Note: the PDK is modified. The flow below ran on ASAP7 with modified .lib files, in which the cells' delays, pin capacitances and power were randomly rescaled. The results are therefore not those of the original ASAP7. The other PDK files (.lef, .gds, wire RC) are unchanged.

File: config.mk
export PLATFORM = asap7
export DESIGN_NAME = axis_wrr_arbiter
export DESIGN_NICKNAME = d
export VERILOG_FILES = /design/src/rtl/axis_wrr_arbiter.sv
export SDC_FILE = /design/constraint.sdc
export NUM_CORES = 1
export LEC_CHECK = 0
export BUFFER_PORTS_ARGS = -buffer_cell BUFx3_ASAP7_75t_R
export CELL_PAD_IN_SITES_DETAIL_PLACEMENT = 0
export CELL_PAD_IN_SITES_GLOBAL_PLACEMENT = 1
export CORE_MARGIN = 1.5
export CORE_UTILIZATION = 38
export CORNER = WC
export DETAILED_ROUTE_END_ITERATION = 12
export GPL_ROUTABILITY_DRIVEN = 0
export GPL_TIMING_DRIVEN = 0
export PLACE_DENSITY_LB_ADDON = 0.2
export SETUP_SLACK_MARGIN = 30.0
export SYNTH_ARGS = -nofsm -noshare
export SYNTH_HDL_FRONTEND = slang
export SYNTH_SLANG_ARGS = --single-unit
export WC_NLDM_LIB_FILES = /design/modified/asap7sc7p5t_AO_RVT_SS_nldm_211120.lib /design/modified/asap7sc7p5t_INVBUF_RVT_SS_nldm_220122.lib /design/modified/asap7sc7p5t_OA_RVT_SS_nldm_211120.lib /design/modified/asap7sc7p5t_SIMPLE_RVT_SS_nldm_211120.lib /design/modified/asap7sc7p5t_SEQ_RVT_SS_nldm_220123.lib
File: constraint.sdc
# times in ps, capacitances in fF
create_clock -name axis_aclk -period 750 [get_ports axis_aclk]
set_input_delay 150 -clock axis_aclk [delete_from_list [all_inputs] [get_ports axis_aclk]]
set_output_delay 150 -clock axis_aclk [all_outputs]
set_load 0.5 [all_outputs]
File: src/rtl/axis_wrr_arbiter.sv
// Three-input AXI-stream packet arbiter with weighted round-robin (per-port packet credits).
// The owner holds the master for a whole packet; one idle cycle separates consecutive packets.
module axis_wrr_arbiter #(
    parameter int unsigned DATA_W   = 32,
    parameter int unsigned WEIGHT_A = 1,
    parameter int unsigned WEIGHT_B = 2,
    parameter int unsigned WEIGHT_C = 4
) (
    input  logic              axis_aclk,
    input  logic              axis_areset,

    input  logic [DATA_W-1:0] s0a_axis_tdata,
    input  logic              s0a_axis_tvalid,
    output logic              s0a_axis_tready,
    input  logic              s0a_axis_tlast,

    input  logic [DATA_W-1:0] s0b_axis_tdata,
    input  logic              s0b_axis_tvalid,
    output logic              s0b_axis_tready,
    input  logic              s0b_axis_tlast,

    input  logic [DATA_W-1:0] s0c_axis_tdata,
    input  logic              s0c_axis_tvalid,
    output logic              s0c_axis_tready,
    input  logic              s0c_axis_tlast,

    output logic [DATA_W-1:0] m0k_axis_tdata,
    output logic              m0k_axis_tvalid,
    input  logic              m0k_axis_tready,
    output logic              m0k_axis_tlast,

    output logic [2:0]        grant,
    output logic [15:0]       pkt_cnt_a,
    output logic [15:0]       pkt_cnt_b,
    output logic [15:0]       pkt_cnt_c
);

    typedef enum logic {StIdle, StGrant} state_t;

    localparam logic [1:0] PortA = 2'd0;
    localparam logic [1:0] PortB = 2'd1;
    localparam logic [1:0] PortC = 2'd2;

    state_t     state_q;
    logic [3:0] credit_q;
    logic [1:0] last_owner_q;
    logic [1:0] owner_q;

    logic [2:0] req;
    logic       win_found;
    logic       win_reload;
    logic [1:0] win_idx;
    logic [1:0] cand;
    logic       accept_last;

    assign req = {s0c_axis_tvalid, s0b_axis_tvalid, s0a_axis_tvalid};

    function automatic logic [1:0] next_port(input logic [1:0] p);
        return (p == PortC) ? PortA : p + 2'd1;
    endfunction

    function automatic logic [3:0] port_weight(input logic [1:0] p);
        logic [3:0] w;
        unique case (p)
            PortA:   w = 4'(WEIGHT_A);
            PortB:   w = 4'(WEIGHT_B);
            default: w = 4'(WEIGHT_C);
        endcase
        return w;
    endfunction

    function automatic logic [2:0] port_onehot(input logic [1:0] p);
        logic [2:0] oh;
        unique case (p)
            PortA:   oh = 3'b001;
            PortB:   oh = 3'b010;
            default: oh = 3'b100;
        endcase
        return oh;
    endfunction

    function automatic logic [15:0] sat_inc(input logic [15:0] v);
        return (v == 16'hFFFF) ? v : v + 16'd1;
    endfunction

    // The last owner keeps the bus while it has credit left; otherwise search starting after it.
    always_comb begin
        win_found  = 1'b0;
        win_reload = 1'b0;
        win_idx    = last_owner_q;
        cand       = last_owner_q;
        if (credit_q != 4'd0 && req[last_owner_q]) begin
            win_found = 1'b1;
        end else begin
            for (int k = 0; k < 3; k++) begin
                cand = next_port(cand);
                if (!win_found && req[cand]) begin
                    win_found  = 1'b1;
                    win_reload = 1'b1;
                    win_idx    = cand;
                end
            end
        end
    end

    // Zero-latency data path; grant is 000 outside a packet so everything idles low.
    always_comb begin
        m0k_axis_tdata  = '0;
        m0k_axis_tvalid = 1'b0;
        m0k_axis_tlast  = 1'b0;
        s0a_axis_tready = 1'b0;
        s0b_axis_tready = 1'b0;
        s0c_axis_tready = 1'b0;
        unique case (grant)
            3'b001: begin
                m0k_axis_tdata  = s0a_axis_tdata;
                m0k_axis_tvalid = s0a_axis_tvalid;
                m0k_axis_tlast  = s0a_axis_tlast;
                s0a_axis_tready = m0k_axis_tready;
            end
            3'b010: begin
                m0k_axis_tdata  = s0b_axis_tdata;
                m0k_axis_tvalid = s0b_axis_tvalid;
                m0k_axis_tlast  = s0b_axis_tlast;
                s0b_axis_tready = m0k_axis_tready;
            end
            3'b100: begin
                m0k_axis_tdata  = s0c_axis_tdata;
                m0k_axis_tvalid = s0c_axis_tvalid;
                m0k_axis_tlast  = s0c_axis_tlast;
                s0c_axis_tready = m0k_axis_tready;
            end
            default: ;
        endcase
    end

    assign accept_last = (state_q == StGrant) && m0k_axis_tvalid && m0k_axis_tready
                         && m0k_axis_tlast;

    always_ff @(posedge axis_aclk) begin
        if (axis_areset) begin
            state_q      <= StIdle;
            grant        <= 3'b000;
            credit_q     <= 4'd0;
            last_owner_q <= PortC;
            owner_q      <= PortC;
            pkt_cnt_a    <= 16'd0;
            pkt_cnt_b    <= 16'd0;
            pkt_cnt_c    <= 16'd0;
        end else begin
            unique case (state_q)
                StIdle: begin
                    if (win_found) begin
                        state_q <= StGrant;
                        grant   <= port_onehot(win_idx);
                        owner_q <= win_idx;
                        if (win_reload) begin
                            credit_q <= port_weight(win_idx);
                        end
                    end
                end
                StGrant: begin
                    if (accept_last) begin
                        state_q      <= StIdle;
                        grant        <= 3'b000;
                        last_owner_q <= owner_q;
                        if (credit_q != 4'd0) begin
                            credit_q <= credit_q - 4'd1;
                        end
                        unique case (owner_q)
                            PortA:   pkt_cnt_a <= sat_inc(pkt_cnt_a);
                            PortB:   pkt_cnt_b <= sat_inc(pkt_cnt_b);
                            default: pkt_cnt_c <= sat_inc(pkt_cnt_c);
                        endcase
                    end
                end
                default: state_q <= StIdle;
            endcase
        end
    end

endmodule
File: asap7_excerpts/config.mk
# Excerpt of asap7/config.mk
# The design's config.mk overrides what is set with ?=.
export DONT_USE_CELLS          = *x1p*_ASAP7* *xp*_ASAP7*
export DONT_USE_CELLS          += SDF* ICG*
export IO_PLACER_H             ?= M4
export IO_PLACER_V             ?= M5
export PLACE_DENSITY ?= 0.60
export MIN_ROUTING_LAYER       ?= M2
export MIN_CLK_ROUTING_LAYER   ?= M4
export MAX_ROUTING_LAYER       ?= M7
File: asap7_excerpts/tech.lef
# Excerpt of asap7/lef/asap7_tech_1x_201209.lef
LAYER M2
  TYPE ROUTING ;
  DIRECTION HORIZONTAL ;
  WIDTH 0.018 ;
  PITCH 0.045 0.036 ;
END M2
LAYER M3
  TYPE ROUTING ;
  DIRECTION VERTICAL ;
  PITCH 0.036 ;
  WIDTH 0.018 ;
END M3
LAYER M4
  TYPE ROUTING ;
  DIRECTION HORIZONTAL ;
  PITCH 0.048 ;
  WIDTH 0.024 ;
END M4
LAYER M5
  TYPE ROUTING ;
  DIRECTION VERTICAL ;
  PITCH 0.048 ;
  WIDTH 0.024 ;
END M5
LAYER M6
  TYPE ROUTING ;
  DIRECTION HORIZONTAL ;
  PITCH 0.064 ;
  WIDTH 0.032 ;
END M6
LAYER M7
  TYPE ROUTING ;
  DIRECTION VERTICAL ;
  PITCH 0.064 ;
  WIDTH 0.032 ;
  TYPE ROUTING ;
  DIRECTION VERTICAL ;
END M7
# Excerpt of asap7/lef/asap7sc7p5t_28_R_1x_220121a.lef
SITE asap7sc7p5t
  CLASS CORE ;
  SIZE 0.054 BY 0.270 ;
END asap7sc7p5t
File: asap7_excerpts/setRC.tcl
# Excerpt of asap7/setRC.tcl
# Resistance in kohm and capacitance in fF, per um of wire. Final timing uses extracted values instead.
set_layer_rc -layer M2 -resistance 4.62311E-02 -capacitance 1.84542E-01
set_layer_rc -layer M3 -resistance 3.63251E-02 -capacitance 1.53955E-01
set_layer_rc -layer M4 -resistance 2.03083E-02 -capacitance 1.89434E-01
set_layer_rc -layer M5 -resistance 1.93005E-02 -capacitance 1.71593E-01
set_layer_rc -layer M6 -resistance 1.18619E-02 -capacitance 1.76146E-01
set_layer_rc -layer M7 -resistance 1.25311E-02 -capacitance 1.47030E-01
set_wire_rc -signal -resistance 3.23151E-02 -capacitance 1.73323E-01
set_wire_rc -clock -resistance 5.13971E-02 -capacitance 1.44549E-01
File: asap7_excerpts/modified/cells.lib
/* modified .lib (not the original values) */
/* An excerpt, not the whole library; the values are the modified ones that the flow read. Cells:
   for some kinds of gate, the type with the most total area after synthesis of the first run. It
   also covers part of the worst setup path after layout of the first run. Delay tables are given
   for some arcs of that path, cut to the rows and columns near its slews and loads. Of an arc's
   conditions, only those that set its delay on the path are kept. Further tables are examples, with
   their first few index points only. All files have the units and conditions of the first.
   Everything else is left out. */
/* /design/modified/asap7sc7p5t_AO_RVT_SS_nldm_211120.lib (modified) */
library (asap7sc7p5t_AO_RVT_SS_nldm_211120) {
  delay_model : table_lookup;
  capacitive_load_unit (1,ff);
  leakage_power_unit : "1pW";
  time_unit : "1ps";
  voltage_unit : "1V";
  nom_voltage : 0.63;
  lu_table_template (delay_template_7x7_x1) {
    variable_1 : input_net_transition;
    variable_2 : total_output_net_capacitance;
  }
  power_lut_template (power_template_7x7_x1) {
    variable_1 : input_transition_time;
    variable_2 : total_output_net_capacitance;
  }
  cell (AO22x1_ASAP7_75t_R) {
    area : 0.13122;
    leakage_power () {
      value : 1630.93;
    }
    pin (Y) {
      direction : output;
      function : "(A1 * A2) + (B1 * B2)";
      timing () {
        related_pin : "B1";
        timing_sense : positive_unate;
        timing_type : combinational;
        when : "(!A1 * A2 * B2)";
        cell_fall (delay_template_7x7_x1) {
          index_1 ("10, 20, 40");
          index_2 ("0.72, 1.44, 2.88");
          values ( \
            "48.2574, 54.574, 65.1644", \
            "51.8231, 58.1644, 68.7466", \
            "59.8174, 66.1912, 76.7021" \
          );
        }
      }
      internal_power () {
        related_pin : "B2";
        when : "(!A1 * !A2 * B1)";
        rise_power (power_template_7x7_x1) {
          index_1 ("5, 10, 20");
          index_2 ("0.72, 1.44");
          values ( \
            "0.0932907, 0.0967707", \
            "0.0915287, 0.0947956", \
            "0.0884722, 0.0912756" \
          );
        }
      }
    }
    pin (A1) {
      direction : input;
      capacitance : 0.253613;
    }
    pin (A2) {
      direction : input;
      capacitance : 0.277896;
    }
    pin (B1) {
      direction : input;
      capacitance : 0.269961;
    }
    pin (B2) {
      direction : input;
      capacitance : 0.288628;
    }
  }
}
/* /design/modified/asap7sc7p5t_INVBUF_RVT_SS_nldm_220122.lib (modified) */
library (asap7sc7p5t_INVBUF_RVT_SS_nldm_211120) {
  lu_table_template (delay_template_7x7_x1) {
    variable_1 : input_net_transition;
    variable_2 : total_output_net_capacitance;
  }
  power_lut_template (power_template_7x7_x1) {
    variable_1 : input_transition_time;
    variable_2 : total_output_net_capacitance;
  }
  cell (BUFx2_ASAP7_75t_R) {
    area : 0.0729;
    leakage_power () {
      value : 2508.25;
    }
    pin (Y) {
      direction : output;
      function : "A";
      internal_power () {
        related_pin : "A";
        rise_power (power_template_7x7_x1) {
          index_1 ("5, 10");
          index_2 ("1.44, 2.88");
          values ( \
            "0.142411, 0.148898", \
            "0.140443, 0.146712" \
          );
        }
      }
    }
    pin (A) {
      direction : input;
      capacitance : 0.43559;
    }
  }
  cell (BUFx4f_ASAP7_75t_R) {
    area : 0.11664;
    pin (Y) {
      direction : output;
      function : "A";
      timing () {
        related_pin : "A";
        timing_sense : positive_unate;
        timing_type : combinational;
        cell_fall (delay_template_7x7_x1) {
          index_1 ("20, 40");
          index_2 ("2.88, 5.76, 11.52");
          values ( \
            "42.1584, 48.2543, 58.7244", \
            "51.454, 57.6134, 68.0759" \
          );
        }
      }
    }
    pin (A) {
      direction : input;
      capacitance : 0.815806;
    }
  }
  cell (INVx1_ASAP7_75t_R) {
    area : 0.04374;
    leakage_power () {
      value : 756.659;
    }
    pin (Y) {
      direction : output;
      function : "!A";
    }
    pin (A) {
      direction : input;
      capacitance : 0.503526;
    }
  }
  cell (INVx3_ASAP7_75t_R) {
    area : 0.0729;
    pin (Y) {
      direction : output;
      function : "!A";
      timing () {
        related_pin : "A";
        timing_sense : negative_unate;
        timing_type : combinational;
        cell_fall (delay_template_7x7_x1) {
          index_1 ("10, 20");
          index_2 ("1.44, 2.88");
          values ( \
            "15.1017, 19.1971", \
            "19.9732, 25.6087" \
          );
        }
      }
    }
    pin (A) {
      direction : input;
      capacitance : 1.42869;
    }
  }
}
/* /design/modified/asap7sc7p5t_OA_RVT_SS_nldm_211120.lib (modified) */
library (asap7sc7p5t_OA_RVT_SS_nldm_211120) {
  lu_table_template (delay_template_7x7_x1) {
    variable_1 : input_net_transition;
    variable_2 : total_output_net_capacitance;
  }
  cell (OA21x2_ASAP7_75t_R) {
    area : 0.10206;
    leakage_power () {
      value : 4492.22;
    }
    pin (Y) {
      direction : output;
      function : "(A1 * B) + (A2 * B)";
      timing () {
        related_pin : "A1";
        timing_sense : positive_unate;
        timing_type : combinational;
        cell_rise (delay_template_7x7_x1) {
          index_1 ("5, 10");
          index_2 ("1.44, 2.88, 5.76");
          values ( \
            "32.6131, 38.8795, 49.8167", \
            "34.2667, 40.5417, 51.4825" \
          );
        }
      }
    }
    pin (A1) {
      direction : input;
      capacitance : 0.477095;
    }
    pin (A2) {
      direction : input;
      capacitance : 0.504919;
    }
    pin (B) {
      direction : input;
      capacitance : 0.494395;
    }
  }
}
/* /design/modified/asap7sc7p5t_SIMPLE_RVT_SS_nldm_211120.lib (modified) */
library (asap7sc7p5t_SIMPLE_RVT_SS_nldm_211120) {
  lu_table_template (delay_template_7x7_x1) {
    variable_1 : input_net_transition;
    variable_2 : total_output_net_capacitance;
  }
  cell (AND2x2_ASAP7_75t_R) {
    area : 0.08748;
    pin (Y) {
      direction : output;
      function : "(A * B)";
      timing () {
        related_pin : "B";
        timing_sense : positive_unate;
        timing_type : combinational;
        cell_fall (delay_template_7x7_x1) {
          index_1 ("10, 20, 40, 80");
          index_2 ("2.88, 5.76");
          values ( \
            "35.5333, 43.6526", \
            "39.1776, 47.3155", \
            "46.435, 54.4805", \
            "58.2315, 66.6055" \
          );
        }
      }
    }
    pin (A) {
      direction : input;
      capacitance : 0.308772;
    }
    pin (B) {
      direction : input;
      capacitance : 0.338368;
    }
  }
  cell (AND3x1_ASAP7_75t_R) {
    area : 0.08748;
    leakage_power () {
      value : 1809.36;
    }
    pin (Y) {
      direction : output;
      function : "(A * B * C)";
    }
    pin (A) {
      direction : input;
      capacitance : 0.378581;
    }
    pin (B) {
      direction : input;
      capacitance : 0.352682;
    }
    pin (C) {
      direction : input;
      capacitance : 0.352137;
    }
  }
  cell (MAJx2_ASAP7_75t_R) {
    area : 0.13122;
    leakage_power () {
      value : 4305.04;
    }
    pin (Y) {
      direction : output;
      function : "(A * B) + (A * C) + (B * C)";
      timing () {
        related_pin : "A";
        timing_sense : positive_unate;
        timing_type : combinational;
        cell_rise (delay_template_7x7_x1) {
          index_1 ("5, 10");
          index_2 ("1.44, 2.88");
          values ( \
            "33.2955, 39.4795", \
            "34.8972, 41.0639" \
          );
        }
      }
    }
    pin (A) {
      direction : input;
      capacitance : 0.528086;
    }
    pin (B) {
      direction : input;
      capacitance : 0.993918;
    }
    pin (C) {
      direction : input;
      capacitance : 0.83849;
    }
  }
  cell (NAND2x1_ASAP7_75t_R) {
    area : 0.08748;
    leakage_power () {
      value : 1642.04;
    }
    pin (Y) {
      direction : output;
      function : "(!A) + (!B)";
      timing () {
        related_pin : "A";
        timing_sense : negative_unate;
        timing_type : combinational;
        cell_rise (delay_template_7x7_x1) {
          index_1 ("5, 10");
          index_2 ("0.72, 1.44, 2.88");
          values ( \
            "21.8895, 28.8303, 42.4196", \
            "24.2939, 31.2943, 44.94" \
          );
        }
      }
    }
    pin (A) {
      direction : input;
      capacitance : 0.943397;
    }
    pin (B) {
      direction : input;
      capacitance : 0.942933;
    }
  }
  cell (NOR2x1_ASAP7_75t_R) {
    area : 0.08748;
    leakage_power () {
      value : 1988.22;
    }
    pin (Y) {
      direction : output;
      function : "(!A * !B)";
      timing () {
        related_pin : "A";
        timing_sense : negative_unate;
        timing_type : combinational;
        cell_rise (delay_template_7x7_x1) {
          index_1 ("5, 10");
          index_2 ("0.72, 1.44, 2.88");
          values ( \
            "25.6582, 34.2144, 51.14", \
            "28.6613, 37.281, 54.2761" \
          );
        }
      }
    }
    pin (A) {
      direction : input;
      capacitance : 0.987215;
    }
    pin (B) {
      direction : input;
      capacitance : 1.00344;
    }
  }
  cell (OR3x1_ASAP7_75t_R) {
    area : 0.08748;
    leakage_power () {
      value : 1369.98;
    }
    pin (Y) {
      direction : output;
      function : "(A) + (B) + (C)";
      timing () {
        related_pin : "A";
        timing_sense : positive_unate;
        timing_type : combinational;
        cell_rise (delay_template_7x7_x1) {
          index_1 ("5, 10, 20");
          index_2 ("0.72, 1.44, 2.88");
          values ( \
            "26.7586, 33.5375, 46.5273", \
            "29.1844, 35.9967, 49.0477", \
            "34.0222, 40.7983, 53.701" \
          );
        }
      }
    }
    pin (A) {
      direction : input;
      capacitance : 0.549179;
    }
    pin (B) {
      direction : input;
      capacitance : 0.510903;
    }
    pin (C) {
      direction : input;
      capacitance : 0.511424;
    }
  }
  cell (XNOR2x2_ASAP7_75t_R) {
    area : 0.16038;
    leakage_power () {
      value : 5838.33;
    }
    pin (Y) {
      direction : output;
      function : "(A * B) + (!A * !B)";
      timing () {
        related_pin : "A";
        timing_sense : positive_unate;
        timing_type : combinational;
        when : "B";
        cell_rise (delay_template_7x7_x1) {
          index_1 ("5, 10");
          index_2 ("1.44, 2.88");
          values ( \
            "54.4618, 64.5127", \
            "56.722, 66.7765" \
          );
        }
      }
    }
    pin (A) {
      direction : input;
      capacitance : 0.784906;
    }
    pin (B) {
      direction : input;
      capacitance : 0.747148;
    }
  }
}
/* /design/modified/asap7sc7p5t_SEQ_RVT_SS_nldm_220123.lib (modified) */
library (asap7sc7p5t_SEQ_RVT_SS_nldm_220123) {
  lu_table_template (delay_template_7x7) {
    variable_1 : input_net_transition;
    variable_2 : total_output_net_capacitance;
  }
  power_lut_template (passive_power_template_7x1) {
    variable_1 : input_transition_time;
  }
  cell (DFFHQNx1_ASAP7_75t_R) {
    area : 0.2916;
    leakage_power () {
      value : 4627.91;
    }
    pin (QN) {
      direction : output;
      function : "IQN";
      timing () {
        related_pin : "CLK";
        timing_sense : non_unate;
        timing_type : rising_edge;
        cell_rise (delay_template_7x7) {
          index_1 ("20, 40");
          index_2 ("0.72, 1.44");
          values ( \
            "84.794, 93.4935", \
            "92.5446, 101.243" \
          );
        }
      }
    }
    pin (CLK) {
      direction : input;
      capacitance : 0.312647;
      internal_power () {
        when : "(!D * !QN)";
        fall_power (passive_power_template_7x1) {
          index_1 ("5, 10, 20");
          values ( \
            "0.460328, 0.458183, 0.454004" \
          );
        }
      }
    }
    pin (D) {
      direction : input;
      capacitance : 0.367308;
    }
    ff (IQN,IQNN) {
      clocked_on : "CLK";
      next_state : "!D";
    }
  }
}
# results with the modified .lib
# --- Use of the excerpt's cells after synthesis of the first run ---
synth_cells_by_type:
  columns: ["cell_type", "n", "total_area_um2"]
  rows:
  - ["DFFHQNx1", 60, 17.496]
  - ["AO22x1", 64, 8.398]
  - ["BUFx2", 90, 6.561]
  - ["AND3x1", 41, 3.587]
  - ["INVx1", 70, 3.062]
  - ["NAND2x1", 20, 1.750]
  - ["NOR2x1", 19, 1.662]
  - ["OA21x2", 16, 1.633]
  - ["AND2x2", 16, 1.400]
  - ["OR3x1", 16, 1.400]
  - ["XNOR2x2", 6, 0.962]
  - ["MAJx2", 1, 0.131]
  - ["types not in the excerpt (23)", 132, 14.828]
  - ["total", 551, 62.869]

# --- Worst setup path after layout of the first run, arc by arc ---
# Extracted parasitics: loads include the wires, and delays are computed at the effective capacitance, not at the whole load.
layout_path_start:
  kind: "register to output"
  launch_clock_arrival_ps: 116.7
layout_arcs:
  columns: ["cell_type", "arc", "edge_in_out", "input_wire_delay_ps", "in_slew_ps", "output_load_fF", "arc_delay_ps"]
  rows:
  - ["DFFHQNx1", "CLK -> QN", "rise -> rise", 0.0, 33.1, 1.02, 93.5]
  - ["BUFx6f", "A -> Y", "rise -> rise", 0.1, 36.6, 3.22, 42.8]
  - ["INVx3", "A -> Y", "rise -> fall", 0.3, 19.6, 2.05, 22.1]
  - ["AND2x2", "B -> Y", "fall -> fall", 0.1, 21.6, 4.58, 44.2]
  - ["BUFx4f", "A -> Y", "fall -> fall", 0.7, 32.9, 4.61, 51.6]
  - ["AO22x1", "B1 -> Y", "fall -> fall", 0.7, 26.8, 0.45, 52.1]
  - ["AO22x1", "B1 -> Y", "fall -> fall", 0.0, 18.5, 0.61, 50.3]
  - ["BUFx2", "A -> Y", "fall -> fall", 0.0, 20.3, 0.56, 40.5]
  - ["BUFx3", "A -> Y", "fall -> fall", 0.0, 14.2, 0.86, 35.6]
layout_capture:
  arrival_ps: 551.4
  required_time_ps: 600.0
  path_slack_ps: 48.6

# results with the modified .lib
==> summary by stage, run 1 <==
Status
The flow ran to the end, and the final reports show no timing, DRC or antenna violations.

CTS
The clock network latency to the later pin of the worst-skew pair is 120 ps. The total clock buffers created by CTS is 9. Hold repair after CTS inserted 0 buffers.

The deepest clock path buffer count is 2. TritonCTS built the clock tree. The H-tree depth reported by CTS is 3. Clock-pin slew was measured on the worst setup and hold paths at 39 ps. Clock tree synthesis selected as its root buffer the cell BUFx4_ASAP7_75t_R. The number of clock sinks seen by CTS is 60.

Route
Dividing the detail-routed wire length by the instance count gives 2.13 um. Wires add up to 1830 um. For this block, the initial DRC count from the detailed router was 81.

In the routed layout, each cell is associated on average with a via count of 6.76. The number of nets with antenna violations after routing is 0. Before antenna repair, the detailed router went through 4 iterations. The number of DRC violations after detailed routing is 0. Summing over every cut layer, the via total after detailed routing is 5,806.

Die
The area of the die is 252 um2. 193 I/O pins were placed. The starting density of the core is 38.7%.

The total area inside the core boundary comes to 162 um2. The horizontal extent of the die is 15.9 um. The die height is 15.9 um. The number of placement rows is 47.

Job
The count of max-cap constraint violations is 0.

Synthesis
The number of nets in the synthesized netlist is 656. The post-synthesis share of cell area spent on xor and xnor gates is 1.79%. The sequential area share after synthesis is 27.8%.

After synthesis, the netlist uses 35 different library cells. The top-area cell type share of the netlist area is 27.8%. The fraction of synthesis flops using an asynchronous set or reset pin is 0%. The post-synthesis compound-gate area fraction is 30.1%. The number of register bits inferred by synthesis is 60.

The biggest area contributor in the post-synthesis netlist is DFFHQNx1_ASAP7_75t_R. Summing the areas of all fa, ha and maj instances in the mapped netlist gives 0.209% of the synthesized area. The average instance area after synthesis is 0.114 um2. For this run, the number of Yosys warnings is 1. The post-synthesis cell count is 551. The main flop type after synthesis is DFFHQNx1_ASAP7_75t_R. The synthesized netlist occupies a cell area of 62.9 um2. The combinational family with the most area after synthesis is compound AO/OA/AOI/OAI gates.

Sorting the synthesized cells by area gives the leading types as DFFHQNx1_ASAP7_75t_R, AO22x1_ASAP7_75t_R, BUFx2_ASAP7_75t_R. Summing the areas of all and, or, nand and nor instances in the mapped netlist gives 23.1% of the synthesized area.

Timing
Static timing analysis puts the maximum clock frequency at 1430 MHz. The clock arrives with 7.98 ps of skew. In the finished design, the share of the clock period the worst path needs comes to 93.5%.

Setup violations remaining at the end of the flow were counted as 0. Adding up every negative setup slack in the final design gives 0 ps. The number of pins exceeding their max-slew limit in the final report is 0. Setup repair after global routing could not meet its margin everywhere. After layout, the worst setup slack is 48.6 ps. For the finished layout, the period the worst path requires is 701 ps. The count of final hold-check violations was 0. Headroom to the max-slew limit came out at 47.0%. Hold timing on the final database bottoms out at a slack of 91.3 ps. At the pin with the least slew margin, the transition time is 170 ps.

GRT
The maximum number of pins on one net before global-route repair is 11. The global-route usage over all layers is 8.57%. Global routing finished with a remaining overflow of 0. The via count of the first global-routing pass came to 5,408.

The first global-routing pass estimated 2760 um of wire.

Cells and area
At the end of the flow, the number of nets in the layout was 865. The area growth from synthesis to layout is 35.6%. The number of antenna diodes in the final layout is 0. The top cell types in the final layout, fill and taps aside, are BUFx3_ASAP7_75t_R, BUFx2_ASAP7_75t_R, INVx1_ASAP7_75t_R, AO22x1_ASAP7_75t_R, DFFHQNx1_ASAP7_75t_R. Once layout is complete, the utilization of the core stands at 52.5%. After filler insertion, the fill cell instance count of the layout stands at 909. The library cell used most frequently in the layout, excluding fill and tap cells, is BUFx3_ASAP7_75t_R. The share of layout cells above drive strength 1 is 48.8%.

Pwr
The cell leakage power is 1.74 uW. Dividing total power by cell area gives a power density of 2190 nW/um2. VDD sags by at most 638 uV.

Setup path
The largest driver fanout on the critical path is 10. The element type at the critical path end is a primary output. The start-to-end type of the worst setup path is register to primary output. The signal on the critical path passes through BUFx6f > INVx3 > AND2x2 > BUFx4f > AO22x1 > AO22x1 > BUFx2 > BUFx3. The data arrival at the endpoint of the critical path is 551 ps. The slowest stage of the critical path belongs to the cell DFFHQNx1_ASAP7_75t_R. The cell repeated most along the worst path is AO22x1_ASAP7_75t_R. The critical path data required time is 600 ps. The largest single stage delay on the critical path is 93 ps. The launching element type of the critical path is a register.

Hold path
The worst hold-check path type is register to register.

Placed design
Summed over all nets, the half-perimeter wirelength after detailed placement is 1470 um. Port buffering added 191 buffers. The worst slack at placement is 50.2 ps.
report_power, final:
group,internal [uW],switching (uW)
Combinational,31.8,15.4
Sequential,77.0,1.00
Clock,37.0,22.3
Total,146,38.7
metal layers:
| metal | track usage [%] | up-vias | part of all wire, % | wire, um |
|---|---|---|---|---|
| M7 | 0 | - | 0 | 0 |
| M6 | 0 | 0 | 0 | 0 |
| M5 | 3.48 | 0 | 7.8 | 143 |
| M4 | 3.58 | 137 | 11 | 198 |
| M3 | 16.6 | 374 | 45 | 816 |
| M2 | 18.3 | 3000 | 37 | 670 |
| M1 | - | 2295 | - | - |
worst paths after layout:
| path | start | endpoint | slack [ps] | cells after the start |
|---|---|---|---|---|
| worst max-delay path | grant[1]$_SDFFE_PP0P_ | m0k_axis_tdata[4] | 49 | 8 |
| worst min-delay path | credit_q[3]$_SDFFE_PP0P_ | credit_q[3]$_SDFFE_PP0P_ | 91 | 1 |
| worst max register to register | pkt_cnt_c[0]$_SDFFE_PP0P_ | pkt_cnt_c[2]$_SDFFE_PP0P_ | 64 | 7 |
| worst min register to register | credit_q[3]$_SDFFE_PP0P_ | credit_q[3]$_SDFFE_PP0P_ | 91 | 1 |
what timing repair did:
item | CTS | global route
setup buffers | 3 | 4
setup endpoints to repair | 29 | 31
gates cloned | 0 | 0
pin swaps | 0 | 1
resized for setup | 7 | 8
sequential cells by signal, summed over array words and instances, names as in the netlist:
signal,cells
pkt_cnt_a,16
pkt_cnt_b,16
pkt_cnt_c,16
credit_q,4
grant,3
last_owner_q,2
owner_q,2
state_q,1
synth_stat cells (3+ instances only):
library cell / number
AO21x1_ASAP7_75t_R: 37
AO22x1_ASAP7_75t_R: 64
AOI211x1_ASAP7_75t_R: 7
OR5x1_ASAP7_75t_R: 9
AND2x2_ASAP7_75t_R: 16
OA211x2_ASAP7_75t_R: 9
AND4x1_ASAP7_75t_R: 13
AOI21x1_ASAP7_75t_R: 13
XNOR2x2_ASAP7_75t_R: 6
NAND3x1_ASAP7_75t_R: 3
DFFHQNx1_ASAP7_75t_R: 60
OAI21x1_ASAP7_75t_R: 6
NOR2x1_ASAP7_75t_R: 19
NAND2x1_ASAP7_75t_R: 20
BUFx2_ASAP7_75t_R: 90
OR3x1_ASAP7_75t_R: 16
OR4x1_ASAP7_75t_R: 9
OR2x2_ASAP7_75t_R: 5
BUFx3_ASAP7_75t_R: 6
AND3x1_ASAP7_75t_R: 41
OA21x2_ASAP7_75t_R: 16
INVx1_ASAP7_75t_R: 70
metrics by stage:
stage | cells | total power, uW | instance area [um2]
after floorplan | 551 | 108 | 62.9
after global placement | 836 | 129 | 82.3
after detailed placement | 836 | 129 | 82.3
after CTS | 855 | 187 | 84.7
after global routing | 859 | 192 | 85.2
final | 859 | 186 | 85.2
critical path: cells and delay by family (launching register included):
kind,cells,cell delay [ps]
buf+inv,5,193
compound gates,2,102
flops,1,93
simple gates,1,44
final cells by class:
type | count | area (um2) | area share, %
Tap cell | 94 | 2.74 | 3.22
Clock inverter | 1 | 0.0729 | 0.0855
Buffer | 98 | 7.79 | 9.14
Clock buffer | 15 | 1.88 | 2.21
Inverter | 71 | 3.16 | 3.71
Timing Repair Buffer | 198 | 17.3 | 20.3
Sequential cell | 60 | 17.5 | 20.5
Multi-Input combinational cell | 322 | 34.8 | 40.8
kinds of logic after synthesis:
kind of cell / after synthesis
buf+inv: 169
fa+ha+maj: 1
xor+xnor: 7
simple gates: 155
flops: 60
compound gates: 159
Note: power is estimated with default switching activity, not from simulation.
==> run 2, diff against run 1 <==
--- a/config.mk
+++ b/config.mk
@@ -14,7 +14,7 @@
 export DETAILED_ROUTE_END_ITERATION = 12
 export GPL_ROUTABILITY_DRIVEN = 0
 export GPL_TIMING_DRIVEN = 0
-export PLACE_DENSITY_LB_ADDON = 0.2
+export PLACE_DENSITY = 0.93
 export SETUP_SLACK_MARGIN = 30.0
 export SYNTH_ARGS = -nofsm -noshare
 export SYNTH_HDL_FRONTEND = slang
==> constraint.sdc (replaced) <==
# times in ps, capacitances in fF
create_clock -name axis_aclk -period 743 [get_ports axis_aclk]
set_input_delay 148.6 -clock axis_aclk [delete_from_list [all_inputs] [get_ports axis_aclk]]
set_output_delay 148.6 -clock axis_aclk [all_outputs]
set_load 0.5 [all_outputs]
# results with the modified .lib
==> summary by stage, run 2 (same netlist as run 1, synthesis figures left out) <==
Timing
RSZ-0062 raised after global routing: yes (unchanged). The final critical path takes up 93.9% of the cycle. The count of final hold-check violations is 0 (unchanged). The maximum operating frequency is 1430 MHz. The number of pins exceeding their max-slew limit in the final report is 0 (unchanged). The setup skew after layout came to 8.70 ps (was 7.98 ps). The shortest period the worst path allows is 698 ps.

The tightest slew margin relative to the limit is 50.3% (was 47.0%). The final-layout setup total negative slack is 0 ps (unchanged). The final setup violation count was 0 (unchanged). The transition time at the pin with the least slew margin is 159 ps (was 170 ps). The final hold slack is 93.3 ps (was 91.3 ps).

Route
The wire length after detailed routing is 1800 um (was 1830 um). The detail-routed via count per cell was 6.74 (was 6.76). The average wire length per cell after detail routing is 2.09 um (was 2.13 um). The number of DRC violations after detailed routing is 0 (unchanged). The number of detailed-route iterations in the first pass came to 4 (unchanged).

The DRC violation total after the first TritonRoute iteration was 70 (was 81). The number of nets with antenna violations after routing is 0 (unchanged). The total via count in the routed design came to 5,807 (was 5,806).

Setup path
The largest driver fanout on the critical path is 10 (unchanged). The capturing point of the worst reg2reg path is pkt_cnt_a[14]$_SDFFE_PP0P_ (was pkt_cnt_c[2]$_SDFFE_PP0P_). The kind of cell with the highest combined delay on the critical path is buffers and inverters (unchanged). The internal reg-to-reg setup slack came to 52 ps (was 64 ps). The buffer and inverter count on the worst path is 4 (was 5). The largest stage delay on the critical path came to 119 ps (was 93 ps). The origin of the critical flop-to-flop path was grant[0]$_SDFFE_PP0P_ (was pkt_cnt_c[0]$_SDFFE_PP0P_). The launching element type of the critical path is a register (unchanged).

The cell repeated most along the worst path is AO22x1_ASAP7_75t_R (unchanged). The element type at the critical path end is a primary output (unchanged). The worst-case reg-to-reg path depth is 10 (was 7). The critical path data required time was 594 ps (was 600 ps).

The start-to-end type of the worst setup path was register to primary output (unchanged). The worst-path cell with the longest stage delay is DFFHQNx1_ASAP7_75t_R (unchanged). The data arrival at the endpoint of the critical path is 549 ps (was 551 ps).

Cells along the critical path: INVx2 > AND2x4 > BUFx6f > AO22x1 > AO22x1 > BUFx2 > BUFx3 (was BUFx6f > INVx3 > AND2x2 > BUFx4f > AO22x1 > AO22x1 > BUFx2 > BUFx3).

Die
The horizontal extent of the die is 15.9 um (unchanged). The area of the die is 252 um2 (unchanged). The number of placement rows is 47 (unchanged).

The I/O pin count is 193 (unchanged). The die height is 15.9 um (unchanged). The core outline area is 162 um2 (unchanged).

The starting density of the core is 38.7% (unchanged).

GRT
The total global routing overflow came to 0 (unchanged). The global-route usage over all layers is 8.36% (was 8.57%). The maximum number of pins on one net before global-route repair was 11 (unchanged). The global-route wire length before repair is 2720 um (was 2760 um). The via count of the first global-routing pass is 5,416 (was 5,408).

Hold path
The cell depth of the worst hold path came to 1 (unchanged). The worst hold-check path type is register to register (unchanged). The startpoint of the most critical hold path was credit_q[3]$_SDFFE_PP0P_ (unchanged). The endpoint with the worst hold slack is credit_q[3]$_SDFFE_PP0P_ (unchanged).

Job
The count of max-cap constraint violations is 0 (unchanged).

CTS
The library cell used as clock root buffer is BUFx4_ASAP7_75t_R (unchanged). The deepest clock path buffer count came to 2 (unchanged). The number of clock sinks seen by CTS is 60 (unchanged). The CTS clock-pin slew for the worst setup and hold paths came to 39 ps (about the same). The quantity of hold-fixing buffers added after cts is 0 (unchanged).

The clock network latency to the later pin of the worst-skew pair is 119 ps (was 120 ps). The H-tree depth reported by CTS is 3 (unchanged). The total clock buffers created by CTS is 9 (unchanged). The TritonCTS clock tree is done (unchanged).

Cells and area
Registers with the highest flip-flop counts: pkt_cnt_a (16), pkt_cnt_b (16), pkt_cnt_c (16) (unchanged). The post-route standard cell area excluding fillers was 85.8 um2 (was 85.2 um2). The most common cell after layout, fill and taps aside is BUFx3_ASAP7_75t_R (unchanged). The number of nets at the end of the flow is 868 (was 865). The multi-input combinational cell area came to 35.0 um2 (was 34.8 um2).

Most frequent cells in the layout: BUFx3_ASAP7_75t_R, BUFx2_ASAP7_75t_R, INVx1_ASAP7_75t_R, AO22x1_ASAP7_75t_R, DFFHQNx1_ASAP7_75t_R (unchanged). The combined flip-flop and latch cell area is 17.5 um2 (unchanged). The area growth from synthesis to layout came to 36.5% (was 35.6%). The share of layout cells above drive strength 1 came to 49.1% (was 48.8%).

The non-filler instance count after layout is 862 (was 859). The number of inserted diodes came to 0 (unchanged). The filler cell count in the final layout is 887 (was 909).

Pwr
The worst voltage drop across the vdd grid was 761 uV (was 638 uV). The power density over the cells was 2150 nW/um2 (was 2190 nW/um2). The portion of total power attributed to the clock network is 30.0% (was 31.8%).

The relative contribution of sequential cells to total power is 42.9% (was 42.0%). The internal power is 144 uW (was 146 uW). The switching portion of total power came to 20.7% (was 20.8%).

The reported net switching power came to 38.2 uW (was 38.7 uW). The cell leakage power is 1.77 uW (was 1.74 uW). The share of power burned in combinational logic is 27.1% (was 26.1%).

Placed design
The post-DP HPWL is 1480 um (was 1470 um). The post-placement cell area came to 82.3 um2 (unchanged). The instance count after placement with tap cells included is 836 (unchanged). The number of buffer cells added on primary ports was 191 (unchanged).

Status
Status: finished clean (unchanged).
## run 2: final cells by class
class / count / share of cell area, %
sequential: 60 / 20.4
inverter: 71 / 3.69
clock buffer: 15 / 2.04
clock inverter: 1 / 0.0850
tap: 94 / 3.19
timing repair buffer: 201 / 20.5
buffer: 98 / 9.31
multi-input combinational: 322 / 40.8
## run 2: worst max-delay path by stage
stage,startpoint,to,slack (ps),cells after the start
CTS,grant[1]$_SDFFE_PP0P_,m0k_axis_tdata[13],32,8
global placement,pkt_cnt_c[0]$_SDFFE_PP0P_,pkt_cnt_c[2]$_SDFFE_PP0P_,46,7
global route,grant[0]$_SDFFE_PP0P_,m0k_axis_tdata[21],22,7
detailed placement,pkt_cnt_c[0]$_SDFFE_PP0P_,pkt_cnt_c[2]$_SDFFE_PP0P_,43,7
floorplan,pkt_cnt_c[0]$_SDFFE_PP0P_,pkt_cnt_c[10]$_SDFFE_PP0P_,90,9
finish,grant[0]$_SDFFE_PP0P_,m0k_axis_tdata[21],45,7
## run 2: what timing repair did
action                                  4_1_cts  5_1_grt
pin swaps                                     0        2
endpoints found under the setup margin       29       36
gates resized for setup                      11       17
cloned                                        0        1
setup buffers                                 4        5
## run 2: stage by stage
stage	utilization, %	power [uW]	setup WS, ps
after CTS	52.2	184	32.0
final	52.8	184	45.4
after floorplan	-	109	90.3
after global placement	50.7	130	46.4
after global routing	52.8	189	21.9
after detailed placement	50.7	130	43.0
## run 2: power by group through the flow
stage          clock network, uW  logic [uW]  registers, uW
6_report                    55.3        49.8           79.1
5_1_grt                     58.4        52.0           79.1
4_1_cts                     56.0        48.9           79.1
3_5_place_dp                   0        48.1           82.2
3_3_place_gp                   0        47.5           82.2
2_1_floorplan                  0        27.4           82.0
## run 2: layer usage
layer	share of wire (%)	up-vias	wire [um]	GRT usage [%]
M1	-	2300	-	-
M2	36	2989	655	18.3
M3	44	443	787	16.0
M4	15	75	271	4.18
M5	4.9	0	89	2.23
M6	0	0	0	0
M7	0	-	0	0
## run 2: worst register-to-register path: cells and delay by family, from the launching register on
family,cells,stage delay [ps]
compound gates,1,80
flops,1,119
buf+inv,5,229
simple gates,4,247
==> run 3, diff against run 2 <==
--- a/config.mk
+++ b/config.mk
@@ -5,11 +5,12 @@
 export SDC_FILE = /design/constraint.sdc
 export NUM_CORES = 1
 export LEC_CHECK = 0
+export ABC_AREA = 1
 export BUFFER_PORTS_ARGS = -buffer_cell BUFx3_ASAP7_75t_R
 export CELL_PAD_IN_SITES_DETAIL_PLACEMENT = 0
 export CELL_PAD_IN_SITES_GLOBAL_PLACEMENT = 1
 export CORE_MARGIN = 1.5
-export CORE_UTILIZATION = 38
+export CORE_UTILIZATION = 39
 export CORNER = WC
 export DETAILED_ROUTE_END_ITERATION = 12
 export GPL_ROUTABILITY_DRIVEN = 0
# results with the modified .lib
==> summary by stage, run 3 <==
Cells and area
Most frequent cells in the layout: BUFx3_ASAP7_75t_R, AND3x1_ASAP7_75t_R, AND2x2_ASAP7_75t_R, DFFHQNx1_ASAP7_75t_R, INVx1_ASAP7_75t_R (was BUFx3_ASAP7_75t_R, BUFx2_ASAP7_75t_R, INVx1_ASAP7_75t_R, AO22x1_ASAP7_75t_R, DFFHQNx1_ASAP7_75t_R). Registers with the highest flip-flop counts: pkt_cnt_a (16), pkt_cnt_b (16), pkt_cnt_c (16) (unchanged). The most common cell after layout, fill and taps aside is BUFx3_ASAP7_75t_R (unchanged). The area growth from synthesis to layout was 31.4% (was 36.5%). The number of nets at the end of the flow is 950 (was 868). The share of layout cells above drive strength 1 is 50.4% (was 49.1%). The share of the core filled with cells in the final layout is 52.0% (was 52.8%). The number of inserted diodes came to 0 (unchanged).

Synthesis
The cell area after synthesis came to 72.7 um2 (was 62.9 um2). The cell taking the most area after synthesis is DFFHQNx1_ASAP7_75t_R (unchanged). The top-area cell type share of the netlist area is 24.1% (was 27.8%). The number of nets in the synthesized netlist came to 741 (was 656). The sequential area share after synthesis is 24.1% (was 27.8%).

The library cell with the highest instance count after synthesis was AND3x1_ASAP7_75t_R (was BUFx2_ASAP7_75t_R). Biggest area contributors in the synthesized netlist: DFFHQNx1_ASAP7_75t_R, AND3x1_ASAP7_75t_R, AND2x2_ASAP7_75t_R (was DFFHQNx1_ASAP7_75t_R, AO22x1_ASAP7_75t_R, BUFx2_ASAP7_75t_R). The yosys synthesis warning count is 1 (unchanged). Commonest cells post-synth: AND3x1_ASAP7_75t_R, AND2x2_ASAP7_75t_R, DFFHQNx1_ASAP7_75t_R (was BUFx2_ASAP7_75t_R, INVx1_ASAP7_75t_R, AO22x1_ASAP7_75t_R).

The main flop type after synthesis is DFFHQNx1_ASAP7_75t_R (unchanged). The fraction of synthesis flops using an asynchronous set or reset pin came to 0% (unchanged). The post-synthesis cell count was 636 (was 551). The average instance area after synthesis was 0.114 um2 (about the same). The number of register bits inferred by synthesis came to 60 (unchanged).

The number of distinct library cells after synthesis is 29 (was 35).

Timing
The post-route fraction of the period consumed by the critical path was 92.0% (was 93.9%). The final-layout setup total negative slack is 0 ps (unchanged). The transition time at the pin with the least slew margin came to 168 ps (was 159 ps). The setup skew after layout came to 8.01 ps (was 8.70 ps). The count of final hold-check violations is 0 (unchanged). RSZ-0062 raised after global routing: no (was yes). The shortest period the worst path allows is 683 ps (was 698 ps).

The tightest slew margin relative to the limit is 47.5% (was 50.3%). The maximum operating frequency is 1460 MHz (was 1430 MHz). The number of pins exceeding their max-slew limit in the final report was 0 (unchanged). The final setup violation count was 0 (unchanged).

Route
The M2 wire length came to 734 um (was 655 um). The detail-routed via count per cell is 6.60 (was 6.74). The routed length on M3 is 805 um (was 787 um).

The DRC violation total after the first TritonRoute iteration is 140 (was 70). The detailed-routed wire length on M4 is 180 um (was 271 um). The number of nets with antenna violations after routing is 0 (unchanged).

The number of DRC violations after detailed routing came to 0 (unchanged). The total via count in the routed design is 6,270 (was 5,807). The average wire length per cell after detail routing came to 1.93 um (was 2.09 um). The number of detailed-route iterations in the first pass is 4 (unchanged).

The wire length after detailed routing is 1840 um (was 1800 um).

CTS
The TritonCTS clock tree is done (unchanged). The clock network latency to the later pin of the worst-skew pair is 123 ps (was 119 ps). The H-tree depth reported by CTS came to 3 (unchanged).

The library cell used as clock root buffer is BUFx4_ASAP7_75t_R (unchanged). The total clock buffers created by CTS was 9 (unchanged). The deepest clock path buffer count is 2 (unchanged). The CTS clock-pin slew for the worst setup and hold paths is 40 ps (was 39 ps). The number of clock sinks seen by CTS is 60 (unchanged).

Die
The core outline area came to 184 um2 (was 162 um2). The die height came to 16.7 um (was 15.9 um). The I/O pin count was 193 (unchanged). The horizontal extent of the die is 16.7 um (was 15.9 um). The area of the die is 277 um2 (was 252 um2).

The starting density of the core is 39.6% (was 38.7%). The number of placement rows came to 50 (was 47).

GRT
The via count of the first global-routing pass is 5,745 (was 5,416). The global-route wire length before repair came to 2920 um (was 2720 um). The global-route usage over all layers is 7.99% (was 8.36%). The M2 usage in global routing was 18.4% (was 18.3%). The layer with the highest usage is M2 (unchanged). The total global routing overflow is 0 (unchanged). The maximum number of pins on one net before global-route repair came to 12 (was 11). The M3 routing resource usage after global routing is 14.5% (was 16.0%).

The M4 routing resource usage after global routing came to 2.94% (was 4.18%).

Pwr
The power density over the cells is 2420 nW/um2 (was 2150 nW/um2). The cell leakage power was 2.03 uW (was 1.77 uW). The worst voltage drop across the vdd grid is 1090 uV (was 761 uV).

Setup path
The launching element type of the critical path was a register (unchanged). The element type at the critical path end is a primary output (unchanged). The start-to-end type of the worst setup path was register to primary output (unchanged). The critical path data required time is 594 ps (about the same). The largest driver fanout on the critical path is 10 (unchanged). The data arrival at the endpoint of the critical path is 535 ps (was 549 ps).

Placed design
The post-DP HPWL was 1480 um (about the same). The number of buffer cells added on primary ports was 190 (was 191).

Job
The count of max-cap constraint violations is 0 (unchanged).

Hold path
The worst hold-check path type is register to register (unchanged).

Status
Status: finished clean (unchanged).
==> run 3: cell types whose count changed in the layout (fill, tap and decap cells not counted), moves of 15 or more <==
| cell | delta |
|---|---|
| AO22x1_ASAP7_75t_R | -64 |
| BUFx2_ASAP7_75t_R | -25 |
| OR3x1_ASAP7_75t_R | -15 |
| XOR2x2_ASAP7_75t_R | +18 |
| AND2x2_ASAP7_75t_R | +57 |
| INVx2_ASAP7_75t_R | +17 |
| AO21x1_ASAP7_75t_R | -18 |
| AOI21x1_ASAP7_75t_R | +40 |
| AND3x1_ASAP7_75t_R | +42 |
| AO221x1_ASAP7_75t_R | +28 |
| OAI21x1_ASAP7_75t_R | +41 |
==> run 3: timing repair <==
item                                    4_1_cts  5_1_grt
setup buffers                                 1        4
endpoints found under the setup margin       27       30
gates cloned                                  0        1
hold endpoints to repair                      0        0
pin swaps                                     0        1
hold buffers                                  0        0
resized for setup                             2        8
==> run 3: layout make-up <==
class	count	area, um2
Sequential cell	60	17.5
Tap cell	100	2.92
Fill cell	1038	88.1
Clock inverter	2	0.146
Inverter	83	4.17
Timing Repair Buffer	198	17.4
Clock buffer	14	2.16
Buffer	72	5.89
Multi-Input combinational cell	421	45.4
==> run 3: report_power, final <==
part	leakage, uW	internal [uW]	switching (uW)
combinational	1.74	49.4	28.1
sequential	0.227	79.5	2.10
clock	0.0571	46.9	23.7
==> run 3: routing by layer <==
metal	vias to the layer above	part of all wire, %
M7	-	0
M6	0	0
M5	0	6.3
M4	110	9.8
M3	361	44
M2	3260	40
M1	2539	-
==> run 3: path summary, 6_finish.rpt <==
kind / start / to / slack, ps / cells after the start
max: grant[0]$_SDFFE_PP0P_ / m0k_axis_tdata[10] / 60 / 7
min reg2reg: pkt_cnt_a[5]$_SDFFE_PP0P_ / pkt_cnt_a[5]$_SDFFE_PP0P_ / 88 / 1
min: pkt_cnt_a[5]$_SDFFE_PP0P_ / pkt_cnt_a[5]$_SDFFE_PP0P_ / 88 / 1
max reg2reg: last_owner_q[0]$_SDFFE_PP0P_ / credit_q[2]$_SDFFE_PP0P_ / 112 / 10
==> run 3: cell families after synthesis <==
group / after synthesis / share of synthesized area, %
AO/OA/AOI/OAI: 180 / 29.5
buffers and inverters: 155 / 13.6
flip-flops: 60 / 24.1
AND/OR/NAND/NOR: 222 / 28.7
XOR/XNOR: 19 / 4.19
==> run 3: worst max-delay path, cell delays in order, from the launching register on <==
cell,delay [ps]
DFFHQNx1_ASAP7_75t_R,108
INVx3_ASAP7_75t_R,37
AND3x1_ASAP7_75t_R,46
BUFx6f_ASAP7_75t_R,43
BUFx3_ASAP7_75t_R,51
AO221x1_ASAP7_75t_R,58
BUFx2_ASAP7_75t_R,39
BUFx3_ASAP7_75t_R,31
==> run 3: through the flow <==
step / instances / setup WS, ps / area, um2 / hold WS (ps) / total power (uW)
after detailed placement: 928 / 65.5 / 92.5 / 87.9 / 163
after global placement: 926 / 70.1 / 92.2 / 87.3 / 163
final: 950 / 59.6 / 95.6 / 88.2 / 232
after floorplan: 636 / 122 / 72.7 / 84.4 / 134
after global routing: 950 / 31.0 / 95.6 / 89.7 / 240
after CTS: 945 / 37.5 / 94.9 / 88.5 / 232
